[src/rtl/platform_reset_sequencer.sv]
// Qualifies pl0_resetn and the clock-wizard lock, then releases NUM_STAGES
// downstream reset domains in order with fixed spacing; re-asserts on lock loss or software request.
module platform_reset_sequencer #(
    parameter int NUM_STAGES   = 4,
    parameter int STAGE_DELAY  = 16,
    parameter int LOCK_SETTLE  = 64,
    parameter int LOCK_TIMEOUT = 4096,
    parameter int SYNC_STAGES  = 2
) (
    input  logic                  pl_clk0,
    input  logic                  pl0_resetn,
    input  logic                  clk_wiz_locked,
    input  logic                  sw_reset_req,
    output logic [NUM_STAGES-1:0] stage_resetn,
    output logic                  seq_done,
    output logic                  lock_timeout,
    output logic [7:0]            lock_lost_cnt,
    output logic [2:0]            seq_state
);

    localparam int REL_SPAN = NUM_STAGES * STAGE_DELAY;
    localparam int CNT_MAX_A = (LOCK_TIMEOUT > LOCK_SETTLE) ? LOCK_TIMEOUT : LOCK_SETTLE;
    localparam int CNT_MAX = (CNT_MAX_A > REL_SPAN) ? CNT_MAX_A : REL_SPAN;
    localparam int CNT_W = (CNT_MAX > 1) ? $clog2(CNT_MAX) : 1;

    typedef enum logic [2:0] {
        WAIT_LOCK = 3'd0,
        SETTLE    = 3'd1,
        RELEASE   = 3'd2,
        RUN       = 3'd3,
        FAULT     = 3'd4
    } state_t;

    state_t                state_q, state_d;
    logic [CNT_W-1:0]      cnt_q, cnt_d;
    logic [NUM_STAGES-1:0] stage_q, stage_d;
    logic                  done_q, done_d;
    logic                  timeout_q, timeout_d;
    logic [7:0]            lost_q, lost_d;
    logic [SYNC_STAGES-1:0] sync_q;
    logic                  locked_s;

    assign locked_s = sync_q[SYNC_STAGES-1];

    always_ff @(posedge pl_clk0) begin
        if (!pl0_resetn) begin
            sync_q <= '0;
        end else begin
            sync_q <= {sync_q[SYNC_STAGES-2:0], clk_wiz_locked};
        end
    end

    always_ff @(posedge pl_clk0) begin
        if (!pl0_resetn) begin
            state_q   <= WAIT_LOCK;
            cnt_q     <= '0;
            stage_q   <= '0;
            done_q    <= 1'b0;
            timeout_q <= 1'b0;
            lost_q    <= '0;
        end else begin
            state_q   <= state_d;
            cnt_q     <= cnt_d;
            stage_q   <= stage_d;
            done_q    <= done_d;
            timeout_q <= timeout_d;
            lost_q    <= lost_d;
        end
    end

    always_comb begin
        state_d   = state_q;
        cnt_d     = cnt_q;
        stage_d   = stage_q;
        done_d    = done_q;
        timeout_d = timeout_q;
        lost_d    = lost_q;

        if (sw_reset_req) begin
            state_d   = WAIT_LOCK;
            cnt_d     = '0;
            stage_d   = '0;
            done_d    = 1'b0;
            timeout_d = 1'b0;
        end else if (!locked_s && (state_q == RELEASE || state_q == RUN)) begin
            state_d = WAIT_LOCK;
            cnt_d   = '0;
            stage_d = '0;
            done_d  = 1'b0;
            lost_d  = (lost_q == 8'hFF) ? lost_q : lost_q + 8'd1;
        end else begin
            case (state_q)
                WAIT_LOCK: begin
                    if (locked_s) begin
                        state_d = SETTLE;
                        cnt_d   = '0;
                    end else if (cnt_q == CNT_W'(LOCK_TIMEOUT - 1)) begin
                        state_d   = FAULT;
                        cnt_d     = '0;
                        timeout_d = 1'b1;
                    end else begin
                        cnt_d = cnt_q + 1'b1;
                    end
                end
                SETTLE: begin
                    if (!locked_s) begin
                        state_d = WAIT_LOCK;
                        cnt_d   = '0;
                    end else if (cnt_q == CNT_W'(LOCK_SETTLE - 1)) begin
                        cnt_d   = '0;
                        stage_d = NUM_STAGES'(1);
                        if (NUM_STAGES == 1) begin
                            state_d = RUN;
                            done_d  = 1'b1;
                        end else begin
                            state_d = RELEASE;
                        end
                    end else begin
                        cnt_d = cnt_q + 1'b1;
                    end
                end
                RELEASE: begin
                    // Counter restarts at each release, so stage i lands i*STAGE_DELAY after stage 0.
                    if (cnt_q == CNT_W'(STAGE_DELAY - 1)) begin
                        cnt_d   = '0;
                        stage_d = (stage_q << 1) | NUM_STAGES'(1);
                        if (stage_d[NUM_STAGES-1]) begin
                            state_d = RUN;
                            done_d  = 1'b1;
                        end
                    end else begin
                        cnt_d = cnt_q + 1'b1;
                    end
                end
                RUN: begin
                end
                FAULT: begin
                    if (locked_s) begin
                        state_d = SETTLE;
                        cnt_d   = '0;
                    end
                end
                default: begin
                    state_d = WAIT_LOCK;
                    cnt_d   = '0;
                    stage_d = '0;
                    done_d  = 1'b0;
                end
            endcase
        end
    end

    assign stage_resetn  = stage_q;
    assign seq_done      = done_q;
    assign lock_timeout  = timeout_q;
    assign lock_lost_cnt = lost_q;
    assign seq_state     = state_q;

endmodule

[config.mk]
export PLATFORM = asap7
export DESIGN_NAME = platform_reset_sequencer
export DESIGN_NICKNAME = d
export VERILOG_FILES = /design/src/rtl/platform_reset_sequencer.sv
export SDC_FILE = /design/constraint.sdc
export NUM_CORES = 1
export LEC_CHECK = 0
export ABC_AREA = 1
export BUFFER_PORTS_ARGS = -buffer_cell BUFx2_ASAP7_75t_R
export CAP_MARGIN = 20
export CORE_MARGIN = 1
export CORE_UTILIZATION = 35
export CORNER = WC
export DETAILED_ROUTE_END_ITERATION = 8
export GPL_TIMING_DRIVEN = 0
export PLACE_DENSITY = 0.65
export SYNTH_ARGS = -nofsm -noshare
export SYNTH_HDL_FRONTEND = slang
export SYNTH_SLANG_ARGS = --single-unit
[constraint.sdc]
# times in ps, capacitances in fF
create_clock -name pl_clk0 -period 490 [get_ports pl_clk0]
set_clock_uncertainty 5 [all_clocks]
set_input_delay 49 -clock pl_clk0 [delete_from_list [all_inputs] [get_ports pl_clk0]]
set_output_delay 49 -clock pl_clk0 [all_outputs]
set_load 5 [all_outputs]
# Word-level counts from Yosys, hierarchy flattened
# Cells that the tools add are included.
[classes] reduce_logical=14 muxes=22 bitwise_logic=8 add_sub_neg=2 n_eq_ne=15
[ops] op="$mux 12" count=6
[ops] op="$pmux 12 s5" count=1
[ops] op="$mux 3" count=7
[ops] op="$pmux 3 s5" count=1
[ops] op="$add 12x1->12 const B" count=1
[ops] op="$eq 12x12->1 const B" count=1
[ops] op="$eq 12x4->1 const B" count=1
[ops] op="$eq 12x6->1 const B" count=1
[ops] op="$mux 4" count=3
[ops] op="$pmux 4 s3" count=1
[ops] op="$add 8x1->8 const B" count=1
[ops] op="$eq 8x8->1 const B" count=1
[ops] op="$ne 2x2->1 const B" count=4
[ops] op="$not 1->1" count=8
[ops] op="$reduce_and 4->1" count=2
[ops] op="$eq 3x2->1 const B" count=2
[ops] op="$ne 3x3->1 const B" count=2
[ops] op="$reduce_and 3->1" count=2
[ops] op="$reduce_and 6->1" count=1
[ops] op="$reduce_or 3->1" count=2
[ops] op="$reduce_or 4->1" count=1
[ops] op="$eq 3x1->1 const B" count=1
[ops] op="$eq 3x3->1 const B" count=1
[ops] op="$logic_not 3->1" count=1
[ops] op="other kinds (8)" count=9
[totals] regBits=31 out_inout_bits=17 wordCells=68 input_bits=4

# Longest topological paths before layout
# Gate-level depths: netlist of the first run.
[logic_depth] word_depth=5 depth_mapped=9 ltp_nobuf=8

# Worst setup path before layout of the first run
# No wires, ideal clock.
[synth_path] kind="register to register" start="register state_q[1], in the netlist seq_state[1]" end="register cnt_q[11]" arrival_ps=374.5 n_path_buf=0 t_required_ps=455.0 period_less_slack_ps=409.4 slack_ps=80.6 setup_ps=30.0 path_stages_with_launch=9 path_cell_list="DFFHQNx1 INVx4 AND3x4 INVx4 AOI21x1 NOR2x2 NAND2x2 OAI21x1 AOI21x1"
[synth_between] elab_chain_cells=4 word_cells_on_any_way=12 classes_between="5 x eq/ne; 1 x mux; 1 x bitwise; 5 x reduce/logical"
[synth_rtl] element="start, declared" line="34" rtl="state_t state_q, state_d;"
[synth_rtl] element="start signal, assigned" line="62" rtl="state_q <= state_d;"
[synth_rtl] element="$eq 3x2->1" line="85, 92"
[synth_rtl] element="$logic_or 1x1->1" line="85" rtl="end else if (!locked_s && (state_q == RELEASE || state_q == RUN)) begin"
[synth_rtl] element="$logic_and 1x1->1" line="85"
[synth_rtl] element="$reduce_or 3->1 (no source line)"
[synth_rtl] element="end signal, assigned" line="63" rtl="cnt_q <= cnt_d;"
[synth_rtl] element="end, declared" line="35" rtl="logic [CNT_W-1:0] cnt_q, cnt_d;"
# Several ways; a longest one is shown, not always the timed one.
# A chain may end at the register's enable or synchronous reset.

# Final worst setup path of the first run
[layout_path] start="register cnt_q[0]" end="register cnt_q[11]"
[layout_between] elab_chain_cells=4 word_cells_on_any_way=10 classes_between="1 x add/sub; 3 x eq/ne; 6 x mux"
[layout_rtl] element="$add 12x1->12 (tied with other cells)" line="102, 119, 132"
[layout_rtl] element="$mux 12 (on tied branches)" line="109, 97"
[layout_rtl] element="$mux 12 (on tied branches)" line="106, 94"
[layout_rtl] element="$pmux 12 s5 (*)" line="92" rtl="case (state_q)"
# Every way passes the cells marked *; elsewhere a longest branch is shown, timed or not.

==> impl_metrics.py, run 1 <==
metrics = {
    "floorplan": {
        "row_count": 33,
        "core_um2": 80.4,
        "initial_core_util_pct": 35.9,
        "die_w_um": 11.1,
        "dieArea_um2": 123,
        "die_h_um": 11.1,
        "ioPinCount": 21,
    },
    "global_routing": {
        "grt_max_degree": 11,
        "grt_overflow_total": 0,
        "grt_pass1_wl_um": 793,
        "first_global_vias": 1833,
        "grt_usage_pct": 5.03,
    },
    "route": {
        "viasPerCell": 5.57,
        "routed_wl_um": 463,
        "drt-wirelength-per-cell_um": 1.37,
        "dr.pass1.iters": 2,
        "num_vias": 1876,
        "drc": 0,
        "dr.first_iter.drc_count": 40,
        "final_antenna_net_count": 0,
    },
    "sta": {
        "hold_violations": 0,
        "setup-tns-final_ps": 0,
        "fin_crit_ps": 437,
        "max-slew-margin-rel_pct": 59.4,
        "fin_ws_ps": 53.2,
        "setup_viol": 0,
        "rsz0062_at_grt": "no",
        "worstMarginPinSlew_ps": 130,
        "min_period_over_period_pct": 89.2,
        "slew_violations": 0,
        "max_freq_ghz": 2.29,
    },
    "yosys": {
        "synthCells": 241,
        "synth_xor_area_share_pct": 1.67,
        "synth.avg_cell_area_um2": 0.120,
        "syn-num-nets": 245,
        "synth_fa_ha_area_share_pct": 0,
        "synth_area_um2": 28.8,
        "ys_ff_latch": 31,
        "seq_area_frac_synth_pct": 31.4,
        "synth_compound_area_share_pct": 24.0,
        "ys_warn_count": 1,
        "synth_comb_area_leader": "simple AND/OR/NAND/NOR gates",
        "synth.distinct_cells": 25,
        "synthSimpleGateAreaFrac_pct": 34.9,
    },
    "hold_path": {
        "worstHoldPathType": "input port to flop",
        "hold_path_end": "lock_timeout",
        "min_path_cells": 4,
        "min_from": "sw_reset_req",
    },
    "run_status": {
        "status": "finished, final reports clean",
    },
    "place": {
        "finalWeightedCongestion": 0.531,
        "place_ws_ps": 56.9,
        "dp_hpwl_um": 371,
        "port_buffers": 20,
    },
    "cells_and_area": {
        "num_antenna_cells": 0,
        "area_delta_synth_final_pct": 16.0,
        "final_cell_mix": "INVx1, DFFHQNx1, NOR2x1",
        "fin_nets": 274,
        "mostFrequentLayoutCell": "INVx1",
        "fillers": 397,
        "drive_above_1_share_pct": 27.7,
    },
    "clocking": {
        "ctsHoldBuffers": 2,
        "cts_setup_buffers": 0,
        "cts_tree": "built",
        "cts.sinks": 31,
        "ctsResizeCount": 0,
        "clk_path_buf_depth": 2,
        "cts_buffers": 5,
        "clockRootBuffer": "BUFx2",
        "cts.clk_slew.worst_paths_ps": 50,
        "cts_htree_levels": 2,
        "clk_latency_ps": 77,
    },
    "critical_path": {
        "cpLargestDelayFamily": "simple AND/OR/NAND/NOR gates",
        "slowest_stage": "DFFHQNx1",
        "path_cells": "NOR2x2 -> NAND2x1 -> NOR2x1 -> AOI21x1 -> NOR2x2 -> NAND2x2 -> OAI21x1 -> AOI21x1",
        "arrival_ps": 487,
        "path_buf_inv": 0,
        "reg2reg_depth": 8,
        "criticalPathCategory": "flop to flop",
        "cp.required_ps": 540,
        "critPathLaunchType": "flop",
        "end_kind": "flop",
        "cp_slowest_stage_delay_ps": 108,
        "rr_endpoint": "cnt_q[11]",
        "r2r_start": "cnt_q[0]",
        "r2r_slack_ps": 53,
        "critPathMaxFanout": 8,
    },
    "power": {
        "peakVddDrop_mv": 1.03,
        "p_leak_nw": 427,
        "powerDensity_nw_per_um2": 3570,
    },
    "run": {
        "drv_cap": 0,
    },
}
-- per-layer routing --
layer  GRT usage (%)  up-vias  part of all wire, %  wire length (um)
M1                 -      819                    -                 -
M2              11.4      989                   44               202
M3              9.26       55                   46               213
M4              2.20       13                  7.3                34
M5              1.77        0                  2.8                13
M6                 0        0                    0                 0
M7                 0        -                    0                 0
-- worst max-delay path by stage --
stage	from	end	slack (ps)	depth (start not counted)
final	cnt_q[0]	cnt_q[11]	53	8
after global routing	cnt_q[3]	seq_state[1]	28	8
after CTS	cnt_q[0]	cnt_q[11]	52	8
after detailed placement	cnt_q[3]	cnt_q[11]	57	8
after global placement	cnt_q[3]	cnt_q[11]	59	8
after floorplan	seq_state[1]	cnt_q[11]	81	8
-- sequential cells by signal (all words and copies together) (netlist names) --
name / flops
cnt_q: 12
lock_lost_cnt: 8
lock_timeout: 1
seq_done: 1
seq_state: 3
stage_resetn: 4
sync_q: 2
-- Yosys cell counts --
cell type | count | area [um^2]
NOR2x1 | 30 | 2.62
INVx4 | 2 | 0.175
AND2x4 | 1 | 0.146
NOR2x2 | 5 | 0.729
AOI21x1 | 25 | 2.92
NAND2x1 | 29 | 2.54
NOR3x1 | 3 | 0.481
INVx2 | 5 | 0.292
BUFx6f | 2 | 0.292
OA21x2 | 5 | 0.510
AND3x4 | 1 | 0.204
NAND3x1 | 4 | 0.642
NAND2x2 | 4 | 0.583
BUFx4f | 1 | 0.117
OAI21x1 | 15 | 1.75
AOI211x1 | 2 | 0.350
INVx1 | 33 | 1.44
OR2x2 | 2 | 0.175
AND3x1 | 5 | 0.437
OR3x1 | 3 | 0.262
AO21x1 | 16 | 1.40
AND3x2 | 1 | 0.102
AND2x2 | 13 | 1.14
XOR2x2 | 3 | 0.481
DFFHQNx1 | 31 | 9.04
-- final cells by class --
type	count	area, um^2	share of cell area (%)
Buffer	3	0.408	1.22
Clock buffer	8	1.08	3.23
Inverter	40	1.91	5.71
Multi-Input combinational cell	167	17.5	52.2
Sequential cell	31	9.04	27.0
Tap cell	66	1.92	5.76
Timing Repair Buffer	22	1.60	4.80
-- worst min-delay path: cells and delay by family --
| kind | cells | cell delay, ps |
|---|---|---|
| AOI/OAI and AO/OA | 1 | 17 |
| and+or+nand+nor | 1 | 25 |
| buffers and inverters | 2 | 30 |
-- report_power, final --
group / internal, mW / total [mW] / switching, mW
combinational: 0.00253 / 0.00665 / 0.00380
sequential: 0.0589 / 0.0594 / 0.000431
clock: 0.0323 / 0.0534 / 0.0211
total: 0.0937 / 0.119 / 0.0253
-- per-stage QoR --
| step | instance area, um^2 | instances | hold WS [ps] | power, mW | util (%) |
|---|---|---|---|---|---|
| 6_report | 33.4 | 337 | 10.7 | 0.119 | 41.6 |
| 4_1_cts | 33.4 | 337 | 9.29 | 0.121 | 41.6 |
| 3_5_place_dp | 32.2 | 327 | 68.1 | 0.0685 | 40.1 |
| 5_1_grt | 33.4 | 337 | 7.46 | 0.123 | 41.6 |
| 2_1_floorplan | 28.8 | 241 | 44.5 | 0.0673 | - |
| 3_3_place_gp | 32.2 | 327 | 66.8 | 0.0684 | 40.1 |
-- kinds of logic after synthesis --
kind of cell    count (synthesis)
buf+inv                        43
xor+xnor                        3
flops                          31
simple gates                  101
compound gates                 63
(Power assumes the default switching activity.)
==> inputs of run 2 (changes only) <==
CORE_UTILIZATION = 36   (was 35)
PLACE_DENSITY = 0.66   (was 0.65)
==> run 2 against run 1 <==
Worst hold slack improved by 4.1 ps. Sequential share of layout area rose by 0.37 points. Register-to-register slack got worse by 4 ps. Final cell count fell by 0.89%. Wire length up 1.5%. Cell area down 1.4%. Largest cell class unchanged. Global-route usage is essentially flat. Die area down 2.3%.
==> impl_metrics.py, run 2 (synthesized netlist as in run 1, its figures left out) <==
metrics = {
    "run_status": {
        "status": "finished, final reports clean",
    },
    "critical_path": {
        "reg2reg_depth": 8,
        "rr_endpoint": "cnt_q[11]",
        "criticalPathCategory": "flop to flop",
        "r2r_start": "cnt_q[0]",
        "arrival_ps": 490,
        "critPathMaxFanout": 8,
        "r2r_slack_ps": 49,
        "critPathLaunchType": "flop",
        "crit_start": "cnt_q[0]",
        "end_kind": "flop",
        "cp.required_ps": 539,
    },
    "route": {
        "drc": 0,
        "viasPerCell": 5.75,
        "drt-wirelength-per-cell_um": 1.41,
        "dr.pass1.iters": 2,
        "dr.first_iter.drc_count": 38,
        "num_vias": 1920,
        "final_antenna_net_count": 0,
        "routed_wl_um": 470,
    },
    "floorplan": {
        "initial_core_util_pct": 37.4,
        "core_um2": 77.0,
        "die_h_um": 10.9,
        "row_count": 32,
        "die_w_um": 10.9,
        "ioPinCount": 21,
        "dieArea_um2": 120,
    },
    "power": {
        "peakVddDrop_mv": 1.07,
        "p_leak_nw": 418,
        "powerDensity_nw_per_um2": 3140,
        "total_power_uw": 104,
    },
    "sta": {
        "max-slew-margin-rel_pct": 58.1,
        "worstMarginPinSlew_ps": 134,
        "whs_ps": 14.9,
        "setup_viol": 0,
        "fin_crit_ps": 441,
        "setup-tns-final_ps": 0,
        "min_period_over_period_pct": 90.0,
        "rsz0062_at_grt": "no",
        "max_freq_ghz": 2.27,
        "hold_violations": 0,
        "slew_violations": 0,
    },
    "clocking": {
        "cts.clk_slew.worst_paths_ps": 47,
        "cts_buffers": 5,
        "ctsResizeCount": 0,
        "cts_tree": "built",
        "clk_latency_ps": 75,
        "cts.sinks": 31,
        "clockRootBuffer": "BUFx2",
        "cts_htree_levels": 2,
        "cts_setup_buffers": 0,
        "clk_path_buf_depth": 2,
    },
    "cells_and_area": {
        "largest_register_ffs": 12,
        "num_antenna_cells": 0,
        "drive_above_1_share_pct": 27.4,
        "final_area_um2": 33.0,
        "fin_nets": 274,
        "seq_area_um2": 9.04,
        "fillers": 398,
        "post-route-util_pct": 42.8,
        "area_delta_synth_final_pct": 14.4,
        "final_cell_mix": "INVx1, DFFHQNx1, NOR2x1",
        "top_register": "cnt_q",
        "mostFrequentLayoutCell": "INVx1",
        "multi_input_comb_area_um2": 17.5,
    },
    "place": {
        "finalWeightedCongestion": 0.520,
        "port_buffers": 20,
        "postPlaceCellArea_um2": 32.1,
        "dp_hpwl_um": 370,
    },
    "hold_path": {
        "hold_path_end": "lock_timeout",
        "min_from": "sw_reset_req",
        "worstHoldPathType": "input port to flop",
        "min_path_cells": 4,
    },
    "global_routing": {
        "grt_usage_pct": 5.07,
        "first_global_vias": 1805,
        "grt_overflow_total": 0,
        "grt_max_degree": 11,
        "grt_pass1_wl_um": 796,
    },
    "run": {
        "drv_cap": 0,
    },
}
==> run 2: cell count changes in the layout (fill, tap and decap cells not counted), sizes merged <==
| cell | change |
|---|---|
| BUF | -1 |
==> run 2: per-stage QoR <==
stage / setup WS [ps] / std cells
5_1_grt: 22.3 / 334
4_1_cts: 49.2 / 334
3_5_place_dp: 53.2 / 325
3_3_place_gp: 56.7 / 325
2_1_floorplan: 80.6 / 241
6_report: 49.0 / 334
==> run 2: how the worst max path moves through the flow <==
stage | to | slack (ps) | cells after the start
after floorplan | cnt_q[11] | 81 | 8
after global placement | cnt_q[11] | 57 | 8
after detailed placement | cnt_q[11] | 53 | 8
after CTS | cnt_q[11] | 49 | 8
after global routing | cnt_q[11] | 22 | 8
final | cnt_q[11] | 49 | 8
==> run 2: timing repair <==
item | in CTS | in global routing
hold endpoints to repair | 2 | 0
hold buffers | 2 | 0
endpoints found under the setup margin | 0 | 0
==> run 2: critical path, stage by stage (launching register included) <==
cell and delay (ps):
DFFHQNx1 108, NOR2x2 48, NAND2x1 47, NOR2x1 29, AOI21x1 41, NOR2x2 37, NAND2x2 50, OAI21x1 31
AOI21x1 21
==> run 2: report_power, final <==
part	switching, mW	internal (mW)
Combinational	0.00381	0.00253
Sequential	0.000448	0.0589
Clock	0.0197	0.0177
==> run 2: layer usage <==
layer | part of all wire [%] | vias up | routed length, um | GRT usage, %
M1 | - | 818 | - | -
M2 | 43 | 1020 | 201 | 11.7
M3 | 47 | 70 | 220 | 9.61
M4 | 8.5 | 12 | 40 | 2.23
M5 | 1.7 | 0 | 8 | 1.10
M6 | 0 | 0 | 0 | 0
M7 | 0 | - | 0 | 0
==> run 2: final cells by class <==
class / instances / share of cell area (%)
well taps: 64 / 5.66
plain buffers: 3 / 1.24
inverters: 40 / 5.79
multi-input cells: 167 / 53.0
flip-flops and latches: 31 / 27.4
clock buffers: 7 / 2.08
repair buffers: 22 / 4.86
==> inputs of run 3 (changes only) <==
ABC_AREA = 0   (was 1)
==> run 3 against run 2 <==
The flow now finishes with violations (setup timing). Synthesized cell count down 15%. Flip-flop and latch count unchanged. Global-route usage up 0.61 points. Die area down 13%. Combinational power up 36%. Total power up 16%. Synthesized area down 16%. Non-clock buffer count up 22. Highest routed layer unchanged. Critical path depth down 1. Final cell count down 6.6%. First-iteration DRC count down 29%. Largest power group unchanged. Worst hold slack worse by 3.8 ps.
==> impl_metrics.py, run 3 <==
metrics = {
    "run_status": {
        "status": "finished, violations left",
        "violations": "setup timing",
    },
    "route": {
        "num_vias": 1918,
        "dr.pass1.iters": 3,
        "viasPerCell": 6.15,
        "drt-wirelength-per-cell_um": 1.44,
        "routed_wl_um": 448,
        "final_antenna_net_count": 0,
        "drc": 0,
        "dr.first_iter.drc_count": 27,
    },
    "cells_and_area": {
        "fillers": 339,
        "seq_area_um2": 9.04,
        "num_antenna_cells": 0,
        "mostFrequentLayoutCell": "BUFx2",
        "largest_register_ffs": 12,
        "fin_nets": 255,
        "drive_above_1_share_pct": 38.5,
        "multi_input_comb_area_um2": 12.8,
        "top_register": "cnt_q",
        "final_cell_mix": "BUFx2, INVx1, DFFHQNx1",
        "area_delta_synth_final_pct": 23.3,
    },
    "yosys": {
        "seq_area_frac_synth_pct": 37.3,
        "synth-main-ff-cell": "DFFHQNx1",
        "synth.most_common_cell": "INVx1",
        "synth_commonest_cells": "INVx1, DFFHQNx1, AO21x1, AND3x1, OA21x2",
        "synth_area_um2": 24.2,
        "synth_top_cell_by_area": "DFFHQNx1",
        "netlist.area_leader.share_pct": 37.3,
        "async_flop_share_pct": 0,
        "synth.distinct_cells": 31,
        "ys_warn_count": 1,
        "synthTopCellsByArea": "DFFHQNx1, AO21x1, AND3x1",
        "ys_ff_latch": 31,
        "synth.avg_cell_area_um2": 0.118,
        "synthCells": 206,
        "syn-num-nets": 210,
    },
    "sta": {
        "max_freq_ghz": 2.03,
        "rsz0062_at_grt": "yes",
        "fin_ws_ps": -2.94,
        "setup_viol": 2,
        "slew_violations": 0,
        "max-slew-margin-rel_pct": 73.4,
        "worstMarginPinSlew_ps": 85.3,
        "fin_crit_ps": 493,
        "min_period_over_period_pct": 101,
        "hold_violations": 0,
    },
    "power": {
        "p_seq_share_pct": 49.7,
        "p_sw_uw": 26.1,
        "p_sw_share_pct": 21.8,
        "p_int_uw": 93.3,
        "powerDensity_nw_per_um2": 4010,
        "power_frac_comb_pct": 7.6,
        "total_power_uw": 120,
        "p_leak_nw": 427,
        "peakVddDrop_mv": 1.04,
        "pwr-share-clk_pct": 42.7,
    },
    "global_routing": {
        "grt_usage_pct": 5.68,
        "grt_overflow_total": 0,
        "grt_max_degree": 11,
        "first_global_vias": 1762,
        "grt_pass1_wl_um": 755,
    },
    "hold_path": {
        "worstHoldPathType": "input port to flop",
    },
    "clocking": {
        "clockRootBuffer": "BUFx2",
        "cts.sinks": 31,
        "cts.clk_slew.worst_paths_ps": 51,
        "cts_tree": "built",
        "cts_buffers": 5,
        "cts_htree_levels": 2,
        "clk_path_buf_depth": 2,
        "clk_latency_ps": 77,
    },
    "floorplan": {
        "die_w_um": 10.2,
        "core_um2": 66.0,
        "initial_core_util_pct": 36.7,
        "dieArea_um2": 104,
        "ioPinCount": 21,
        "row_count": 30,
        "die_h_um": 10.2,
    },
    "place": {
        "port_buffers": 20,
        "place_ws_ps": -51.6,
        "finalWeightedCongestion": 0.533,
        "dp_hpwl_um": 318,
    },
    "critical_path": {
        "criticalPathCategory": "flop to flop",
        "arrival_ps": 567,
        "end_kind": "flop",
        "critPathMaxFanout": 4,
        "critPathLaunchType": "flop",
        "cp.required_ps": 564,
    },
    "run": {
        "drv_cap": 0,
    },
}
## run 3: final cells by class
cell class	count	share of cell area, %
inverters	36	5.32
clock buffers	8	3.47
flip-flops and latches	31	30.3
repair buffers	39	9.62
multi-input cells	130	43.0
well taps	60	5.86
plain buffers	8	2.44
## run 3: per-layer routing
layer	vias to the layer above	wire length [um]	track usage (%)
M1	797	-	-
M2	998	185	12.9
M3	107	209	10.7
M4	16	43	2.60
M5	0	10	1.54
M6	0	0	0
M7	-	0	0
## run 3: worst paths after layout
path,slack [ps],cells after the start,endpoint,from
worst max-delay path,-3,7,seq_state[1],cnt_q[1]
worst min-delay path,11,4,lock_timeout,sw_reset_req
worst max register to register,-3,7,seq_state[1],cnt_q[1]
worst min register to register,74,1,lock_timeout,lock_timeout
## run 3: what timing repair did
| item | in CTS | in global routing |
|---|---|---|
| pin swaps | 9 | 1 |
| resized for setup | 1 | 3 |
| endpoints found under the hold margin | 1 | 1 |
| hold buffers | 1 | 1 |
| endpoints found under the setup margin | 10 | 10 |
| setup buffers | 16 | 1 |
## run 3: worst max-delay path: stages (launching register included)
cell and delay, ps:
DFFHQNx1 102, OR4x1 74, OR3x1 55, AO32x1 54, OR3x2 61, OR4x1 56
OA211x2 60, BUFx6f 28
## run 3: through the flow
stage | hold slack (ps) | std cells | utilization [%] | TNS, ps | instance area, um^2
finish | 11.1 | 312 | 45.2 | -3.38 | 29.9
global route | 8.97 | 312 | 45.2 | -38.1 | 29.9
detailed placement | 74.3 | 286 | 41.5 | -57.1 | 27.4
global placement | 74.8 | 286 | 41.5 | -56.4 | 27.4
floorplan | 53.6 | 206 | - | -25.3 | 24.2
CTS | 0.247 | 310 | 44.9 | -0.903 | 29.7
## run 3: cells by family after synthesis
group	Yosys count	share of synthesized area (%)
AND/OR/NAND/NOR	76	29.2
AO/OA/AOI/OAI	51	21.9
buffers and inverters	45	9.63
flip-flops	31	37.3
XOR/XNOR	3	1.99
## run 3: power by group through the flow
stage               combinational, mW  clock [mW]  sequential (mW)
detailed placement            0.00798           0           0.0623
global route                  0.00952      0.0534           0.0596
finish                        0.00906      0.0512           0.0596
CTS                           0.00883      0.0515           0.0596
floorplan                     0.00669           0           0.0622
global placement              0.00796           0           0.0623
